**config.mk**
```make
export PLATFORM = asap7
export DESIGN_NAME = fxp8s_array_arbiter_flat
export DESIGN_NICKNAME = d
export VERILOG_FILES = /design/src/rtl/fxp8s_pkg.sv /design/src/rtl/fxp8s_array_arbiter_if.sv /design/src/rtl/fxp8s_rr_sel.sv /design/src/rtl/fxp8s_array_arbiter.sv /design/src/flat_wrapper.sv
export SDC_FILE = /design/constraint.sdc
export NUM_CORES = 1
export LEC_CHECK = 0
export BUFFER_PORTS_ARGS = -buffer_cell BUFx2_ASAP7_75t_R
export CAP_MARGIN = 30
export CORE_UTILIZATION = 38
export CORNER = TC
export CTS_BUF_LIST = BUFx16f_ASAP7_75t_R
export CTS_CLUSTER_DIAMETER = 8
export DETAILED_ROUTE_END_ITERATION = 7
export PLACE_DENSITY_LB_ADDON = 0.25
export SLEW_MARGIN = 15
export SYNTH_ARGS = -nofsm -noshare
export SYNTH_HDL_FRONTEND = slang
export SYNTH_SLANG_ARGS = --single-unit
```
**constraint.sdc**
```tcl
# times in ps, capacitances in fF
create_clock -name clk -period 707 [get_ports clk]
set_clock_uncertainty 15 [all_clocks]
set_input_delay 70.7 -clock clk [delete_from_list [all_inputs] [get_ports clk]]
set_output_delay 70.7 -clock clk [all_outputs]
set_load 0.5 [all_outputs]
```
**src/rtl/fxp8s_pkg.sv**
```systemverilog
`default_nettype none
// +----------------------------------------------------------------------------+
// | fxp8s_pkg: shared FSM encoding and data-width constants for the arbiter.  |
// | Revision: 1.0                                                             |
// +----------------------------------------------------------------------------+
package fxp8s_pkg;

  localparam int FXP8S_WIDTH   = 8;
  localparam int DATA_W        = FXP8S_WIDTH;
  localparam int BEATS_PER_JOB = 9;

  typedef enum logic [1:0] {
    ST_IDLE  = 2'd0,
    ST_BUSY  = 2'd1,
    ST_DRAIN = 2'd2,
    ST_FLUSH = 2'd3
  } state_t;

endpackage
`default_nettype wire

```
**src/rtl/fxp8s_array_arbiter_if.sv**
```systemverilog
`default_nettype none
// +----------------------------------------------------------------------------+
// | fxp8s_array_arbiter_if: requester and PE-array stream bundle.             |
// | Revision: 1.0                                                             |
// +----------------------------------------------------------------------------+
interface fxp8s_array_arbiter_if;
  import fxp8s_pkg::*;

  logic              req0_en_in_data, req0_rdy_in_data;
  logic              req0_in_mat, req0_in_new_row, req0_in_mat_done;
  logic [DATA_W-1:0] req0_in_data;
  logic              req0_en_out_data, req0_rdy_out_data;
  logic [DATA_W-1:0] req0_out_data;

  logic              req1_en_in_data, req1_rdy_in_data;
  logic              req1_in_mat, req1_in_new_row, req1_in_mat_done;
  logic [DATA_W-1:0] req1_in_data;
  logic              req1_en_out_data, req1_rdy_out_data;
  logic [DATA_W-1:0] req1_out_data;

  logic              arr_rstn;
  logic              arr_en_in_data, arr_in_mat, arr_in_new_row, arr_in_mat_done;
  logic [DATA_W-1:0] arr_in_data;
  logic              arr_rdy_in_data, arr_en_out_data, arr_rdy_out_data;
  logic [DATA_W-1:0] arr_out_data;

  // Arbiter side
  modport slave (
    input  req0_en_in_data, req0_in_mat, req0_in_new_row, req0_in_mat_done, req0_in_data,
    input  req0_rdy_out_data,
    output req0_rdy_in_data, req0_en_out_data, req0_out_data,
    input  req1_en_in_data, req1_in_mat, req1_in_new_row, req1_in_mat_done, req1_in_data,
    input  req1_rdy_out_data,
    output req1_rdy_in_data, req1_en_out_data, req1_out_data,
    output arr_rstn, arr_en_in_data, arr_in_mat, arr_in_new_row, arr_in_mat_done, arr_in_data,
    output arr_rdy_out_data,
    input  arr_rdy_in_data, arr_en_out_data, arr_out_data
  );

  // Requesters plus PE array side
  modport master (
    output req0_en_in_data, req0_in_mat, req0_in_new_row, req0_in_mat_done, req0_in_data,
    output req0_rdy_out_data,
    input  req0_rdy_in_data, req0_en_out_data, req0_out_data,
    output req1_en_in_data, req1_in_mat, req1_in_new_row, req1_in_mat_done, req1_in_data,
    output req1_rdy_out_data,
    input  req1_rdy_in_data, req1_en_out_data, req1_out_data,
    input  arr_rstn, arr_en_in_data, arr_in_mat, arr_in_new_row, arr_in_mat_done, arr_in_data,
    input  arr_rdy_out_data,
    output arr_rdy_in_data, arr_en_out_data, arr_out_data
  );

endinterface
`default_nettype wire

```
**src/rtl/fxp8s_rr_sel.sv**
```systemverilog
`default_nettype none
// +----------------------------------------------------------------------------+
// | fxp8s_rr_sel: 2-way round-robin selector, pointer rr wins a tie.          |
// | Revision: 1.0                                                             |
// +----------------------------------------------------------------------------+
module fxp8s_rr_sel (
  input  logic [1:0] req,
  input  logic       rr,
  output logic       grant_valid,
  output logic       grant_idx
);

  assign grant_valid = |req;
  assign grant_idx   = req[rr] ? rr : ~rr;

endmodule
`default_nettype wire

```
**src/rtl/fxp8s_array_arbiter.sv**
```systemverilog
`default_nettype none
// +----------------------------------------------------------------------------+
// | fxp8s_array_arbiter: shares one PE array between two requesters, one job  |
// | at a time. Optional watchdog abort: FXP8S_ARB_WATCHDOG_EN.                |
// | Revision: 1.0                                                             |
// +----------------------------------------------------------------------------+
module fxp8s_array_arbiter
  import fxp8s_pkg::*;
#(
  parameter int FLUSH_CYCLES = 2
) (
  input  logic                 clk,
  input  logic                 rst,
  fxp8s_array_arbiter_if.slave bus,
  output logic                 busy,
  output logic                 owner
`ifdef FXP8S_ARB_WATCHDOG_EN
  ,
  output logic                 abort
`endif
);

  localparam logic [3:0] FLUSH_LAST = 4'(FLUSH_CYCLES - 1);
  localparam logic [3:0] BEAT_LAST  = 4'(BEATS_PER_JOB - 1);

  state_t     state, state_nxt;
  logic       rr, grant_valid, grant_idx, out_hs;
  logic [3:0] beat_cnt, flush_cnt;
`ifdef FXP8S_ARB_WATCHDOG_EN
  logic [9:0] wd_cnt;
  logic       in_hs, wd_fire;
`endif

  fxp8s_rr_sel u_rr_sel (
    .req         ({bus.req1_en_in_data, bus.req0_en_in_data}),
    .rr          (rr),
    .grant_valid (grant_valid),
    .grant_idx   (grant_idx)
  );

  assign busy = (state != ST_IDLE);

  always_comb begin
    state_nxt            = state;
    out_hs               = 1'b0;
    bus.arr_rstn         = ~rst & (state != ST_FLUSH);
    bus.arr_en_in_data   = 1'b0;
    bus.arr_in_mat       = 1'b0;
    bus.arr_in_new_row   = 1'b0;
    bus.arr_in_mat_done  = 1'b0;
    bus.arr_in_data      = '0;
    bus.arr_rdy_out_data = 1'b0;
    bus.req0_rdy_in_data = 1'b0;
    bus.req1_rdy_in_data = 1'b0;
    bus.req0_en_out_data = 1'b0;
    bus.req1_en_out_data = 1'b0;
    bus.req0_out_data    = '0;
    bus.req1_out_data    = '0;
    case (state)
      ST_IDLE: begin
        if (grant_valid) state_nxt = ST_BUSY;
      end
      ST_BUSY: begin
        if (owner) begin
          bus.arr_en_in_data   = bus.req1_en_in_data;
          bus.arr_in_mat       = bus.req1_in_mat;
          bus.arr_in_new_row   = bus.req1_in_new_row;
          bus.arr_in_mat_done  = bus.req1_in_mat_done;
          bus.arr_in_data      = bus.req1_in_data;
          bus.req1_rdy_in_data = bus.arr_rdy_in_data;
        end else begin
          bus.arr_en_in_data   = bus.req0_en_in_data;
          bus.arr_in_mat       = bus.req0_in_mat;
          bus.arr_in_new_row   = bus.req0_in_new_row;
          bus.arr_in_mat_done  = bus.req0_in_mat_done;
          bus.arr_in_data      = bus.req0_in_data;
          bus.req0_rdy_in_data = bus.arr_rdy_in_data;
        end
        if (bus.arr_en_out_data) state_nxt = ST_DRAIN;
      end
      ST_DRAIN: begin
        if (owner) begin
          bus.req1_en_out_data = bus.arr_en_out_data;
          bus.req1_out_data    = bus.arr_out_data;
          bus.arr_rdy_out_data = bus.req1_rdy_out_data;
        end else begin
          bus.req0_en_out_data = bus.arr_en_out_data;
          bus.req0_out_data    = bus.arr_out_data;
          bus.arr_rdy_out_data = bus.req0_rdy_out_data;
        end
        out_hs = bus.arr_en_out_data & bus.arr_rdy_out_data;
        if (out_hs && beat_cnt == BEAT_LAST) state_nxt = ST_FLUSH;
      end
      ST_FLUSH: begin
        if (flush_cnt == FLUSH_LAST) state_nxt = ST_IDLE;
      end
      default: state_nxt = ST_IDLE;
    endcase
`ifdef FXP8S_ARB_WATCHDOG_EN
    // A stalled job is torn down through the normal flush path
    in_hs   = bus.arr_en_in_data & bus.arr_rdy_in_data;
    wd_fire = ((state == ST_BUSY) || (state == ST_DRAIN)) && (wd_cnt == 10'd1023);
    abort   = wd_fire;
    if (wd_fire) state_nxt = ST_FLUSH;
`endif
  end

  always_ff @(posedge clk or posedge rst) begin
    if (rst) begin
      state     <= ST_IDLE;
      rr        <= 1'b0;
      owner     <= 1'b0;
      beat_cnt  <= 4'd0;
      flush_cnt <= 4'd0;
    end else begin
      state <= state_nxt;
      if (state == ST_IDLE && grant_valid) owner <= grant_idx;
      if (out_hs) beat_cnt <= beat_cnt + 4'd1;
      if (state == ST_FLUSH) begin
        if (flush_cnt == FLUSH_LAST) begin
          flush_cnt <= 4'd0;
          beat_cnt  <= 4'd0;
          rr        <= ~owner;
        end else begin
          flush_cnt <= flush_cnt + 4'd1;
        end
      end
    end
  end

`ifdef FXP8S_ARB_WATCHDOG_EN
  always_ff @(posedge clk or posedge rst) begin
    if (rst) begin
      wd_cnt <= 10'd0;
    end else if (((state == ST_BUSY) || (state == ST_DRAIN)) && !wd_fire && !(in_hs || out_hs)) begin
      wd_cnt <= wd_cnt + 10'd1;
    end else begin
      wd_cnt <= 10'd0;
    end
  end
`endif

endmodule
`default_nettype wire
```
**src/flat_wrapper.sv**
```systemverilog
// flat-port wrapper written by rule: the top's interface ports become plain ports
module fxp8s_array_arbiter_flat import fxp8s_pkg::*;
#(
  parameter int FLUSH_CYCLES = 2
)
  (clk, rst, busy, owner, bus_req0_en_in_data, bus_req0_in_mat, bus_req0_in_new_row, bus_req0_in_mat_done, bus_req0_in_data, bus_req0_rdy_out_data, bus_req0_rdy_in_data, bus_req0_en_out_data, bus_req0_out_data, bus_req1_en_in_data, bus_req1_in_mat, bus_req1_in_new_row, bus_req1_in_mat_done, bus_req1_in_data, bus_req1_rdy_out_data, bus_req1_rdy_in_data, bus_req1_en_out_data, bus_req1_out_data, bus_arr_rstn, bus_arr_en_in_data, bus_arr_in_mat, bus_arr_in_new_row, bus_arr_in_mat_done, bus_arr_in_data, bus_arr_rdy_out_data, bus_arr_rdy_in_data, bus_arr_en_out_data, bus_arr_out_data);
  fxp8s_array_arbiter_if bus_i ();
  input  logic clk;
  input  logic rst;
  output logic busy;
  output logic owner;
  input wire logic [$bits(bus_i.req0_en_in_data)-1:0] bus_req0_en_in_data;
  input wire logic [$bits(bus_i.req0_in_mat)-1:0] bus_req0_in_mat;
  input wire logic [$bits(bus_i.req0_in_new_row)-1:0] bus_req0_in_new_row;
  input wire logic [$bits(bus_i.req0_in_mat_done)-1:0] bus_req0_in_mat_done;
  input wire logic [$bits(bus_i.req0_in_data)-1:0] bus_req0_in_data;
  input wire logic [$bits(bus_i.req0_rdy_out_data)-1:0] bus_req0_rdy_out_data;
  output wire logic [$bits(bus_i.req0_rdy_in_data)-1:0] bus_req0_rdy_in_data;
  output wire logic [$bits(bus_i.req0_en_out_data)-1:0] bus_req0_en_out_data;
  output wire logic [$bits(bus_i.req0_out_data)-1:0] bus_req0_out_data;
  input wire logic [$bits(bus_i.req1_en_in_data)-1:0] bus_req1_en_in_data;
  input wire logic [$bits(bus_i.req1_in_mat)-1:0] bus_req1_in_mat;
  input wire logic [$bits(bus_i.req1_in_new_row)-1:0] bus_req1_in_new_row;
  input wire logic [$bits(bus_i.req1_in_mat_done)-1:0] bus_req1_in_mat_done;
  input wire logic [$bits(bus_i.req1_in_data)-1:0] bus_req1_in_data;
  input wire logic [$bits(bus_i.req1_rdy_out_data)-1:0] bus_req1_rdy_out_data;
  output wire logic [$bits(bus_i.req1_rdy_in_data)-1:0] bus_req1_rdy_in_data;
  output wire logic [$bits(bus_i.req1_en_out_data)-1:0] bus_req1_en_out_data;
  output wire logic [$bits(bus_i.req1_out_data)-1:0] bus_req1_out_data;
  output wire logic [$bits(bus_i.arr_rstn)-1:0] bus_arr_rstn;
  output wire logic [$bits(bus_i.arr_en_in_data)-1:0] bus_arr_en_in_data;
  output wire logic [$bits(bus_i.arr_in_mat)-1:0] bus_arr_in_mat;
  output wire logic [$bits(bus_i.arr_in_new_row)-1:0] bus_arr_in_new_row;
  output wire logic [$bits(bus_i.arr_in_mat_done)-1:0] bus_arr_in_mat_done;
  output wire logic [$bits(bus_i.arr_in_data)-1:0] bus_arr_in_data;
  output wire logic [$bits(bus_i.arr_rdy_out_data)-1:0] bus_arr_rdy_out_data;
  input wire logic [$bits(bus_i.arr_rdy_in_data)-1:0] bus_arr_rdy_in_data;
  input wire logic [$bits(bus_i.arr_en_out_data)-1:0] bus_arr_en_out_data;
  input wire logic [$bits(bus_i.arr_out_data)-1:0] bus_arr_out_data;
  assign bus_i.req0_en_in_data = bus_req0_en_in_data;
  assign bus_i.req0_in_mat = bus_req0_in_mat;
  assign bus_i.req0_in_new_row = bus_req0_in_new_row;
  assign bus_i.req0_in_mat_done = bus_req0_in_mat_done;
  assign bus_i.req0_in_data = bus_req0_in_data;
  assign bus_i.req0_rdy_out_data = bus_req0_rdy_out_data;
  assign bus_req0_rdy_in_data = bus_i.req0_rdy_in_data;
  assign bus_req0_en_out_data = bus_i.req0_en_out_data;
  assign bus_req0_out_data = bus_i.req0_out_data;
  assign bus_i.req1_en_in_data = bus_req1_en_in_data;
  assign bus_i.req1_in_mat = bus_req1_in_mat;
  assign bus_i.req1_in_new_row = bus_req1_in_new_row;
  assign bus_i.req1_in_mat_done = bus_req1_in_mat_done;
  assign bus_i.req1_in_data = bus_req1_in_data;
  assign bus_i.req1_rdy_out_data = bus_req1_rdy_out_data;
  assign bus_req1_rdy_in_data = bus_i.req1_rdy_in_data;
  assign bus_req1_en_out_data = bus_i.req1_en_out_data;
  assign bus_req1_out_data = bus_i.req1_out_data;
  assign bus_arr_rstn = bus_i.arr_rstn;
  assign bus_arr_en_in_data = bus_i.arr_en_in_data;
  assign bus_arr_in_mat = bus_i.arr_in_mat;
  assign bus_arr_in_new_row = bus_i.arr_in_new_row;
  assign bus_arr_in_mat_done = bus_i.arr_in_mat_done;
  assign bus_arr_in_data = bus_i.arr_in_data;
  assign bus_arr_rdy_out_data = bus_i.arr_rdy_out_data;
  assign bus_i.arr_rdy_in_data = bus_arr_rdy_in_data;
  assign bus_i.arr_en_out_data = bus_arr_en_out_data;
  assign bus_i.arr_out_data = bus_arr_out_data;
  fxp8s_array_arbiter #(.FLUSH_CYCLES(FLUSH_CYCLES)) u_core (.clk(clk), .rst(rst), .bus(bus_i), .busy(busy), .owner(owner));
endmodule
```
# After elaboration in Yosys (flattened, before gate mapping)
# Cells that the tools add are included.
totals:
  register_bits: 12
  word_cells: 68
  output_inout_bits: 36
  input_bits: 38
classes:
  order_cmp: 1
  n_reduce_logical: 7
  bitwise: 5
  add_sub_neg: 2
  muxes: 38
  eq_ne: 10
op_table:
  columns: ["cell", "count"]
  rows:
  - ["8-bit 2-to-1 mux", 6]
  - ["1-bit 2-to-1 mux", 23]
  - ["4-bit 2-to-1 mux", 4]
  - ["4-bit by 1-bit adder with 4-bit output (second input constant)", 2]
  - ["2-bit 2-to-1 mux", 4]
  - ["2-bit one-hot mux with 4 select lines", 1]
  - ["2-bit by 1-bit != test with 1-bit output (second input constant)", 3]
  - ["2-bit equality test (second input constant)", 2]
  - ["4-bit by 1-bit equality test with 1-bit output (second input constant)", 1]
  - ["4-bit equality test (second input constant)", 1]
  - ["2-bit != test (second input constant)", 2]
  - ["4-bit AND reduction", 1]
  - ["1-bit inverter", 3]
  - ["1-bit AND", 2]
  - ["2-bit by 1-bit equality test with 1-bit output (second input constant)", 1]
  - ["1-bit logical AND", 2]
  - ["2-bit zero test", 1]
  - ["1-bit by 2-bit less-than comparator with 1-bit output (second input constant)", 1]
  - ["2-bit AND reduction", 1]
  - ["2-bit nonzero test", 1]
  - ["2-bit OR reduction", 1]

# Depth between registers and ports, before layout
# Gate-level depths: netlist of run 1.
logic_depth:
  word_depth: 7
  depth_mapped: 6

# Cells and area by module
# A second synthesis of run 1 with hierarchy kept.
hier_totals:
  cells_unflattened: 143
  hier_area_um2: 16.563
by_module_without_submodules:
  columns: ["module", "cells_each", "n_inst", "area_per_inst_um2", "seq_area_each_um2"]
  rows:
  - ["fxp8s_array_arbiter", 140, 1, 16.257, 4.549]
  - ["fxp8s_rr_sel", 3, 1, 0.306, 0.000]

# Worst setup path after synthesis of run 1
# No wires, ideal clock.
synth_path:
  path_kind: "flip-flop to output port"
  start: "reg u_core.owner"
  end: "out bus_arr_in_data[0]"
  n_path_buf: 1
  t_required_ps: 621.3
  path_slack_ps: 445.6
  t_arrival_ps: 175.7
  stages_incl_launch_ff: 5
  path_cell_list: "DFFASRHQNx1 -> BUFx2 -> AND2x2 -> AO21x1 -> AND2x2"
synth_via:
  elab_chain_len: 2
synth_lines:
  columns: ["item", "line", "rtl"]
  rows:
  - ["start: declaration", "fxp8s_array_arbiter.sv:16", "output logic owner"]
  - ["start signal: assignment", "fxp8s_array_arbiter.sv:117", "if (state == ST_IDLE && grant_valid) owner <= grant_idx;"]
  - ["8-bit 2-to-1 mux", "fxp8s_array_arbiter.sv:64", "if (owner) begin"]
  - ["8-bit 2-to-1 mux", "fxp8s_array_arbiter.sv:59", "case (state)"]
  - ["end: declaration", "flat_wrapper.sv:35", "output wire logic [$bits(bus_i.arr_in_data)-1:0] bus_arr_in_data;"]
# Every way passes these cells.

# Final worst setup path of run 1
layout_path:
  start: "reg u_core.owner"
  end: "out bus_arr_rdy_out_data"
layout_via:
  elab_chain_len: 3
layout_lines:
  columns: ["item", "line", "rtl"]
  rows:
  - ["1-bit 2-to-1 mux", "fxp8s_array_arbiter.sv:82", "if (owner) begin"]
  - ["1-bit 2-to-1 mux (2 in series)", "fxp8s_array_arbiter.sv:59", null]
  - ["end: declaration", "flat_wrapper.sv:36", "output wire logic [$bits(bus_i.arr_rdy_out_data)-1:0] bus_arr_rdy_out_data;"]
# Every way passes these cells. The select of a mux whose other input is x is not followed.

==> impl_metrics.ini, run 1 <==
[clock_tree]
cts_tree = done
htreeDepth = 1
cts_sinks = 12
path_clk_slew_ps = 8
clk_latency_ps = 35
numCtsBuffers = 3
root_buffer = BUFx16f
holdBufCountCts = 0
post_cts_resized = 0
postCtsSetupBuffers = 0
clockBufferDepth = 2

[sta]
tightest_slew_ps = 170
slew_violations = 0
fin_tns_setup_ps = 0
finalHoldViolCount = 0
max_freq_mhz = 2330
fin_crit_ps = 429
period_share = 0.606
relSlewSlack = 0.470
setup_viol = 0
grt_setup_unrepaired = false

[global_routing]
grt.overflow.total = 0
grt_usage = 0.0636
grt_max_degree = 27
grt_pass1_vias = 1298
grt_pass1_wl_um = 575

[synth]
synthSimpleGateAreaFrac = 0.416
yosysSeqAreaShare = 0.290
synth_cells = 136
yosys_warnings = 1
yosys_register_bits = 12
synth-xor-area-share = 0.0307
synth.distinct_cells = 27
synth_comb_area_leader = simple AND/OR/NAND/NOR gates
synth-adder-area-share = 0
yosysTopAreaCell = DFFASRHQNx1
ys_top_cells_by_area = DFFASRHQNx1 (29%), AND2x2 (18%), AND3x1 (13%)
yosysTopAreaCellShare = 0.290
synthesis.area_um2 = 15.7
synth_area_per_cell_um2 = 0.115
synth_compound_area_frac = 0.182

[floorplan]
fp.dieW_um = 8.42
die_area_um2 = 70.9
die_y_um = 8.42
core_area_um2 = 39.6
rows = 23
start_util = 0.396
ioPinCount = 74

[placement]
placed_cells = 258
portBuffers = 73
hpwl_um = 311
place.gp.congestion = 0.498

[final_layout]
final_common_cell = BUFx2
synthToLayoutAreaGrowth_pct = 47.4
fin_cells = 261
n_antenna_cell = 0
drive_above_1_share = 0.567
layout_common_cells = BUFx2 (73), AND2x2 (32), AND3x1 (23)
nNetsFinal = 255

[detailed_routing]
m2_length_um = 137
drt-initial-drc-count = 32
wl_m3_um = 156
drt_pass1_iterations = 2
drc = 0
ant_nets = 0
finalWirelength_um = 380
routedWlPerCell_um = 1.46
avgViaCountPerCell = 5.72
dr_total_vias = 1492
wl_m4_um = 63

[worst_setup_path]
cpLargestDelayFamily = flip-flops
required_ps = 621
worstSetupEndpointType = output pin
endpoint = bus_arr_rdy_out_data
critPathLaunchType = register
worstReg2RegStart = u_core.owner$_DFFE_PP0P_
worst-path-buf-inv = 2
r2r_cells = 4
r2r-end = u_core.beat_cnt[3]$_DFF_PP0_
path_cells = INVx2, AO21x2, AND2x2, BUFx2
crit_cells = 4
worst-setup-path-type = reg -> out
arrival_ps = 343
worstSetupStartpoint = u_core.owner$_DFFE_PP0P_
crit_fanout = 26
slowest_stage = DFFASRHQNx1
regToRegSetupSlack_ps = 368
slowest_delay_ps = 127

[power]
ir_worst_vdd_mv = 2.54
power_leakage_nw = 19.9
power_density_nw_per_um2 = 7660

[run_status]
status = completed

[job]
cap_violations = 0

[min_path]
hp-class = in -> async
-- layer usage --
metal,GRT usage,up-vias,part of all wire
M7,0,-,0
M6,0,0,0
M5,0.0290,0,0.061
M4,0.0282,37,0.17
M3,0.109,119,0.41
M2,0.150,728,0.36
M1,-,608,-
-- stage by stage --
| stage | power [mW] | area (µm²) | util | worst slack (ps) | hold slack (ps) |
|---|---|---|---|---|---|
| 6_report | 0.177 | 23.1 | 0.584 | 278 | 43.6 |
| 5_1_grt | 0.184 | 23.1 | 0.584 | 262 | 47.6 |
| 4_1_cts | 0.178 | 23.1 | 0.584 | 277 | 45.2 |
| 3_5_place_dp | 0.140 | 22.1 | 0.560 | 314 | 50.0 |
| 3_3_place_gp | 0.140 | 22.1 | 0.560 | 319 | 47.6 |
| 2_1_floorplan | 0.119 | 16.2 | - | 446 | 44.9 |
-- how the worst min path moves through the flow --
| stage | startpoint | end | slack (ps) | cells past startpoint |
|---|---|---|---|---|
| floorplan | u_core.flush_cnt[1]$_DFFE_PP0P_ | u_core.flush_cnt[1]$_DFFE_PP0P_ | 45 | 1 |
| finish | rst | u_core.flush_cnt[0]$_DFFE_PP0P_ | 44 | 2 |
| CTS | rst | u_core.flush_cnt[0]$_DFFE_PP0P_ | 45 | 2 |
| global placement | u_core.flush_cnt[1]$_DFFE_PP0P_ | u_core.flush_cnt[1]$_DFFE_PP0P_ | 48 | 1 |
| global route | rst | u_core.rr$_DFFE_PP0P_ | 48 | 2 |
| detailed placement | u_core.flush_cnt[1]$_DFFE_PP0P_ | u_core.flush_cnt[1]$_DFFE_PP0P_ | 50 | 1 |
-- area by class of cell --
cell class / count / area (µm²)
Multi-Input combinational cell: 103 / 9.86
Timing Repair Buffer: 73 / 5.32
Clock buffer: 3 / 0.962
Sequential cell: 12 / 4.55
Fill cell: 213 / 16.5
Tap cell: 46 / 1.34
Inverter: 12 / 0.554
Tie cell: 12 / 0.525
-- sequential cells by signal (all words and copies together) (netlist names) --
register,flops
u_core.beat_cnt,4
u_core.flush_cnt,4
u_core.owner,1
u_core.rr,1
u_core.state,2
-- synthesized netlist by cell type --
| cell | count |
|---|---|
| INVx2 | 2 |
| BUFx3 | 1 |
| NOR2x1 | 2 |
| BUFx6f | 1 |
| AO31x2 | 1 |
| AND3x2 | 1 |
| OAI21x1 | 2 |
| AOI21x1 | 2 |
| OR5x1 | 1 |
| NAND2x1 | 2 |
| XOR2x2 | 2 |
| TIEHIx1 | 1 |
| NOR3x1 | 1 |
| AND4x1 | 4 |
| AND2x2 | 32 |
| OA21x2 | 4 |
| AND3x1 | 23 |
| INVx1 | 10 |
| XNOR2x2 | 1 |
| OR4x1 | 3 |
| AO21x1 | 16 |
| OR2x2 | 1 |
| BUFx2 | 6 |
| AO21x2 | 2 |
| OR3x1 | 2 |
| DFFASRHQNx1 | 12 |
| AO221x1 | 1 |
-- worst reg2reg max path, stage delays in order, from the launching register on --
cell,delay (ps)
DFFASRHQNx1,122
INVx2,84
AO21x2,47
AO31x2,25
AND3x2,28
-- where the power goes --
| part | total, mW | internal [mW] | switching [mW] |
|---|---|---|---|
| registers | 0.0423 | 0.0270 | 0.0153 |
| clock network | 0.0376 | 0.0293 | 0.00838 |
| logic | 0.0970 | 0.0554 | 0.0416 |
| total | 0.177 | 0.112 | 0.0654 |
-- kinds of logic after synthesis --
logic type | count (synthesis)
buffers and inverters | 20
xor gates and xnor gates | 3
other | 1
and+or+nand+nor | 72
AOI/OAI and AO/OA | 28
DFF | 12
Note: power is estimated with default switching activity, not from simulation.
==> inputs of run 2 (changes only) <==
==> constraint.sdc (replaced) <==
# times in ps, capacitances in fF
create_clock -name clk -period 440 [get_ports clk]
set_clock_uncertainty 15 [all_clocks]
set_input_delay 44 -clock clk [delete_from_list [all_inputs] [get_ports clk]]
set_output_delay 44 -clock clk [all_outputs]
set_load 0.5 [all_outputs]
==> run 2 against run 1 <==
Net effect:
- setup slack got worse by 180 ps
- critical path depth unchanged
- worst hold slack got worse by 26 ps
- die area unchanged
- total power increased by 62%
- global-route usage increased by 0.50 points
- core utilization increased by 0.22 points
- wire length increased by 6.3%
- sequential share of layout area decreased by 0.074 points
- largest cell class unchanged
- largest power group unchanged
==> impl_metrics.ini, run 2 (synthesized netlist as in run 1, its figures left out) <==
[power]
power_leakage_nw = 20.0
swShare = 0.372
power_density_nw_per_um2 = 12400
seq_power_share = 0.221
clkPwrFrac = 0.211
ir_worst_vdd_mv = 3.57
switchingPower_mw = 0.107
p_int_mw = 0.180
combPwrFrac = 0.567

[placement]
place.gp.congestion = 0.489
preCtsSetupSlack_ps = 135
placed_cell_area_um2 = 22.2
portBuffers = 73
hpwl_um = 319
placed_cells = 259

[sta]
period_share = 0.781
max_freq_mhz = 2910
hold-worst-slack_ps = 18.0
grt_setup_unrepaired = false
setup_viol = 0
fin_crit_ps = 344
relSlewSlack = 0.674
worst_slack_ps = 96.5
finalHoldViolCount = 0
tightest_slew_ps = 104
slew_violations = 0
fin_tns_setup_ps = 0

[final_layout]
layout_common_cells = BUFx2 (73), AND2x2 (32), AND3x1 (23)
n_antenna_cell = 0
multi_input_area_um2 = 9.86
synthToLayoutAreaGrowth_pct = 48.0
drive_above_1_share = 0.569
largestRegisters = u_core.beat_cnt (4), u_core.flush_cnt (4), u_core.state (2)
num-fill-cells = 221
regArea_um2 = 4.55
final_common_cell = BUFx2
final_area_um2 = 23.2
nNetsFinal = 256
fin_cells = 262

[worst_setup_path]
critPathLaunchType = register
worstReg2RegStart = u_core.owner$_DFFE_PP0P_
regToRegSetupSlack_ps = 151
worstSetupEndpointType = output pin
r2r-end = u_core.beat_cnt[3]$_DFF_PP0_
arrival_ps = 285
worst-setup-path-type = reg -> out
r2r_cells = 4
crit_fanout = 25
required_ps = 381

[floorplan]
core_area_um2 = 39.6
start_util = 0.396
fp.dieW_um = 8.42
rows = 23
ioPinCount = 74
die_y_um = 8.42
die_area_um2 = 70.9

[min_path]
hp-class = in -> async

[clock_tree]
htreeDepth = 1
postCtsSetupBuffers = 0
clockBufferDepth = 2
clk_latency_ps = 35
post_cts_resized = 0
numCtsBuffers = 3
holdBufCountCts = 0
cts_tree = done
cts_sinks = 12
path_clk_slew_ps = 8
root_buffer = BUFx16f

[global_routing]
grt_max_degree = 26
grt.overflow.total = 0
grt_pass1_wl_um = 617
grt_pass1_vias = 1351
grt_usage = 0.0686

[detailed_routing]
drt_pass1_iterations = 3
drt-initial-drc-count = 44
drc = 0
ant_nets = 0
avgViaCountPerCell = 5.72
dr_total_vias = 1498
finalWirelength_um = 404
routedWlPerCell_um = 1.54

[job]
cap_violations = 0

[run_status]
status = completed
## run 2: worst max-delay path by stage
stage,slack [ps],end,start,cells after the start
2_1_floorplan,205,bus_arr_in_data[0],u_core.owner$_DFFE_PP0P_,4
3_3_place_gp,136,bus_arr_rdy_out_data,u_core.owner$_DFFE_PP0P_,4
3_5_place_dp,135,bus_arr_rdy_out_data,u_core.owner$_DFFE_PP0P_,4
4_1_cts,97,bus_arr_rdy_out_data,u_core.owner$_DFFE_PP0P_,4
5_1_grt,87,bus_arr_rdy_out_data,u_core.owner$_DFFE_PP0P_,4
6_report,96,bus_arr_rdy_out_data,u_core.owner$_DFFE_PP0P_,4
## run 2: area by class of cell
class | instances | area share
repair buffers | 74 | 0.233
clock buffers | 3 | 0.0415
well taps | 46 | 0.0578
inverters | 12 | 0.0239
multi-input cells | 103 | 0.425
tie cells | 12 | 0.0226
flip-flops and latches | 12 | 0.196
## run 2: layer usage
metal	global-route usage	routed length, µm
M7	0	0
M6	0	0
M5	0.0334	24
M4	0.0246	51
M3	0.119	169
M2	0.163	158
## run 2: worst max-delay path, cell delays in order, from the launching register on
cell	delay, ps
DFFASRHQNx1	93
INVx2	61
AO21x2	51
AND2x2	24
BUFx2	18
## run 2: through the flow
step           power, mW  utilization
6_report           0.287        0.586
5_1_grt            0.298        0.586
4_1_cts            0.289        0.586
3_5_place_dp       0.227        0.562
3_3_place_gp       0.226        0.562
2_1_floorplan      0.192            -
## run 2: power by group through the flow
stage | sequential [mW] | combinational, mW | clock, mW
4_1_cts | 0.0635 | 0.164 | 0.0614
5_1_grt | 0.0647 | 0.171 | 0.0623
2_1_floorplan | 0.0570 | 0.135 | 0
6_report | 0.0636 | 0.163 | 0.0607
3_5_place_dp | 0.0635 | 0.163 | 0
3_3_place_gp | 0.0635 | 0.163 | 0
==> inputs of run 3 (changes only) <==
==> constraint.sdc (replaced) <==
# times in ps, capacitances in fF
create_clock -name clk -period 330 [get_ports clk]
set_clock_uncertainty 15 [all_clocks]
set_input_delay 33 -clock clk [delete_from_list [all_inputs] [get_ports clk]]
set_output_delay 33 -clock clk [all_outputs]
set_load 0.5 [all_outputs]
==> run 3 against run 2 <==
Net effect:
- first-iteration DRC count down 61%
- die area is the same
- register-to-register slack got worse by 71 ps
- critical path depth unchanged
- flip-flop and latch count is the same
- worst hold slack worse by 11 ps
- core utilization is 0.37 points higher
- final area increased by 0.63%
- critical path type unchanged
- largest cell class unchanged
- highest routed layer unchanged
==> impl_metrics.ini, run 3 (synthesized netlist as in run 1, its figures left out) <==
[run_status]
status = completed

[final_layout]
drive_above_1_share = 0.573
multi_input_area_um2 = 9.86
nNetsFinal = 257
regArea_um2 = 4.55
layout_common_cells = BUFx2 (73), AND2x2 (32), AND3x1 (23)
final_common_cell = BUFx2
n_antenna_cell = 0
synthToLayoutAreaGrowth_pct = 48.9
post-route-util = 0.590
num-fill-cells = 229
largestRegisters = u_core.beat_cnt (4), u_core.flush_cnt (4), u_core.state (2)

[sta]
period_share = 0.901
finalHoldViolCount = 0
setup_viol = 0
fin_tns_setup_ps = 0
tightest_slew_ps = 104
max_freq_mhz = 3360
fin_crit_ps = 297
grt_setup_unrepaired = false
relSlewSlack = 0.674
slew_violations = 0

[floorplan]
ioPinCount = 74
fp.dieW_um = 8.42
rows = 23
die_area_um2 = 70.9
die_y_um = 8.42
start_util = 0.396
core_area_um2 = 39.6

[global_routing]
grt_pass1_wl_um = 581
grt_pass1_vias = 1338
grt_max_degree = 26
grt.overflow.total = 0
grt_usage = 0.0650

[clock_tree]
root_buffer = BUFx16f
postCtsSetupBuffers = 0
holdBufCountCts = 0
path_clk_slew_ps = 8
clockBufferDepth = 2
numCtsBuffers = 3
cts_sinks = 12
post_cts_resized = 0
cts_tree = done
clk_latency_ps = 35
htreeDepth = 1

[power]
power_density_nw_per_um2 = 16600
power_leakage_nw = 20.1
ir_worst_vdd_mv = 5.11

[job]
cap_violations = 0

[worst_setup_path]
worst-path-buf-inv = 2
slowest_delay_ps = 83
critPathLaunchType = register
worstSetupEndpointType = output pin
cpLargestDelayFamily = flip-flops
required_ps = 282
arrival_ps = 249
crit_fanout = 21
path_cells = INVx1, AND2x2, AND3x1, BUFx2
worst-setup-path-type = reg -> out
slowest_stage = DFFASRHQNx1

[detailed_routing]
drt-initial-drc-count = 17
top_layer_used = M5
drc = 0
wl_m4_um = 48
finalWirelength_um = 388
wl_m3_um = 161
dr_total_vias = 1508
routedWlPerCell_um = 1.47
drt_pass1_iterations = 2
m2_length_um = 154
ant_nets = 0
avgViaCountPerCell = 5.71

[placement]
hpwl_um = 316
portBuffers = 73
place.gp.congestion = 0.495

[min_path]
hp-class = in -> async
## run 3: cell types whose count changed in the layout (fill, tap and decap cells not counted)
cell   delta
INVx2     +1
BUFx3     +1
## run 3: worst paths after layout
| path | endpoint | slack (ps) | start | depth (start not counted) |
|---|---|---|---|---|
| worst max-delay path | bus_req0_en_out_data | 33 | u_core.state[1]$_DFFE_PP0P_ | 4 |
| worst min-delay path | u_core.state[0]$_DFFE_PP0P_ | 7 | rst | 2 |
| worst max register to register | u_core.state[0]$_DFFE_PP0P_ | 80 | u_core.state[1]$_DFFE_PP0P_ | 4 |
| worst min register to register | u_core.flush_cnt[1]$_DFFE_PP0P_ | 48 | u_core.flush_cnt[1]$_DFFE_PP0P_ | 1 |
| max in group asynchronous | u_core.beat_cnt[2]$_DFF_PP0_ | 272 | rst | 2 |
| min in group clk | u_core.owner$_DFFE_PP0P_ | 15 | bus_req0_en_in_data | 3 |
## run 3: cell type report
cell class | instances | area share
Multi-Input combinational cell | 103 | 0.422
Timing Repair Buffer | 75 | 0.235
Sequential cell | 12 | 0.195
Tap cell | 46 | 0.0575
Clock buffer | 3 | 0.0412
Inverter | 12 | 0.0237
Tie cell | 12 | 0.0225
Clock inverter | 1 | 0.00250
## run 3: metrics by stage
step                      setup WS [ps]  instance area [µm²]  total power, mW  std cells  hold WS [ps]
final                              32.7                 23.3            0.387        264          6.99
after detailed placement           73.2                 22.3            0.305        260          46.4
after CTS                          34.3                 23.3            0.390        264          8.67
after global placement             75.9                 22.3            0.304        260          46.1
after floorplan                    98.8                 16.2            0.256        147          22.8
after global routing               24.3                 23.3            0.402        264          11.1
## run 3: power by group
group,internal (mW),leakage (nW),switching [mW]
Clock,0.0635,1.59,0.0202
Combinational,0.122,16.6,0.102
Sequential,0.0577,1.94,0.0220
## run 3: per-layer routing
| layer | global-route usage | up-vias |
|---|---|---|
| M1 | - | 613 |
| M4 | 0.0216 | 37 |
| M6 | 0 | 0 |
| M7 | 0 | - |
| M2 | 0.151 | 742 |
| M3 | 0.117 | 116 |
| M5 | 0.0321 | 0 |
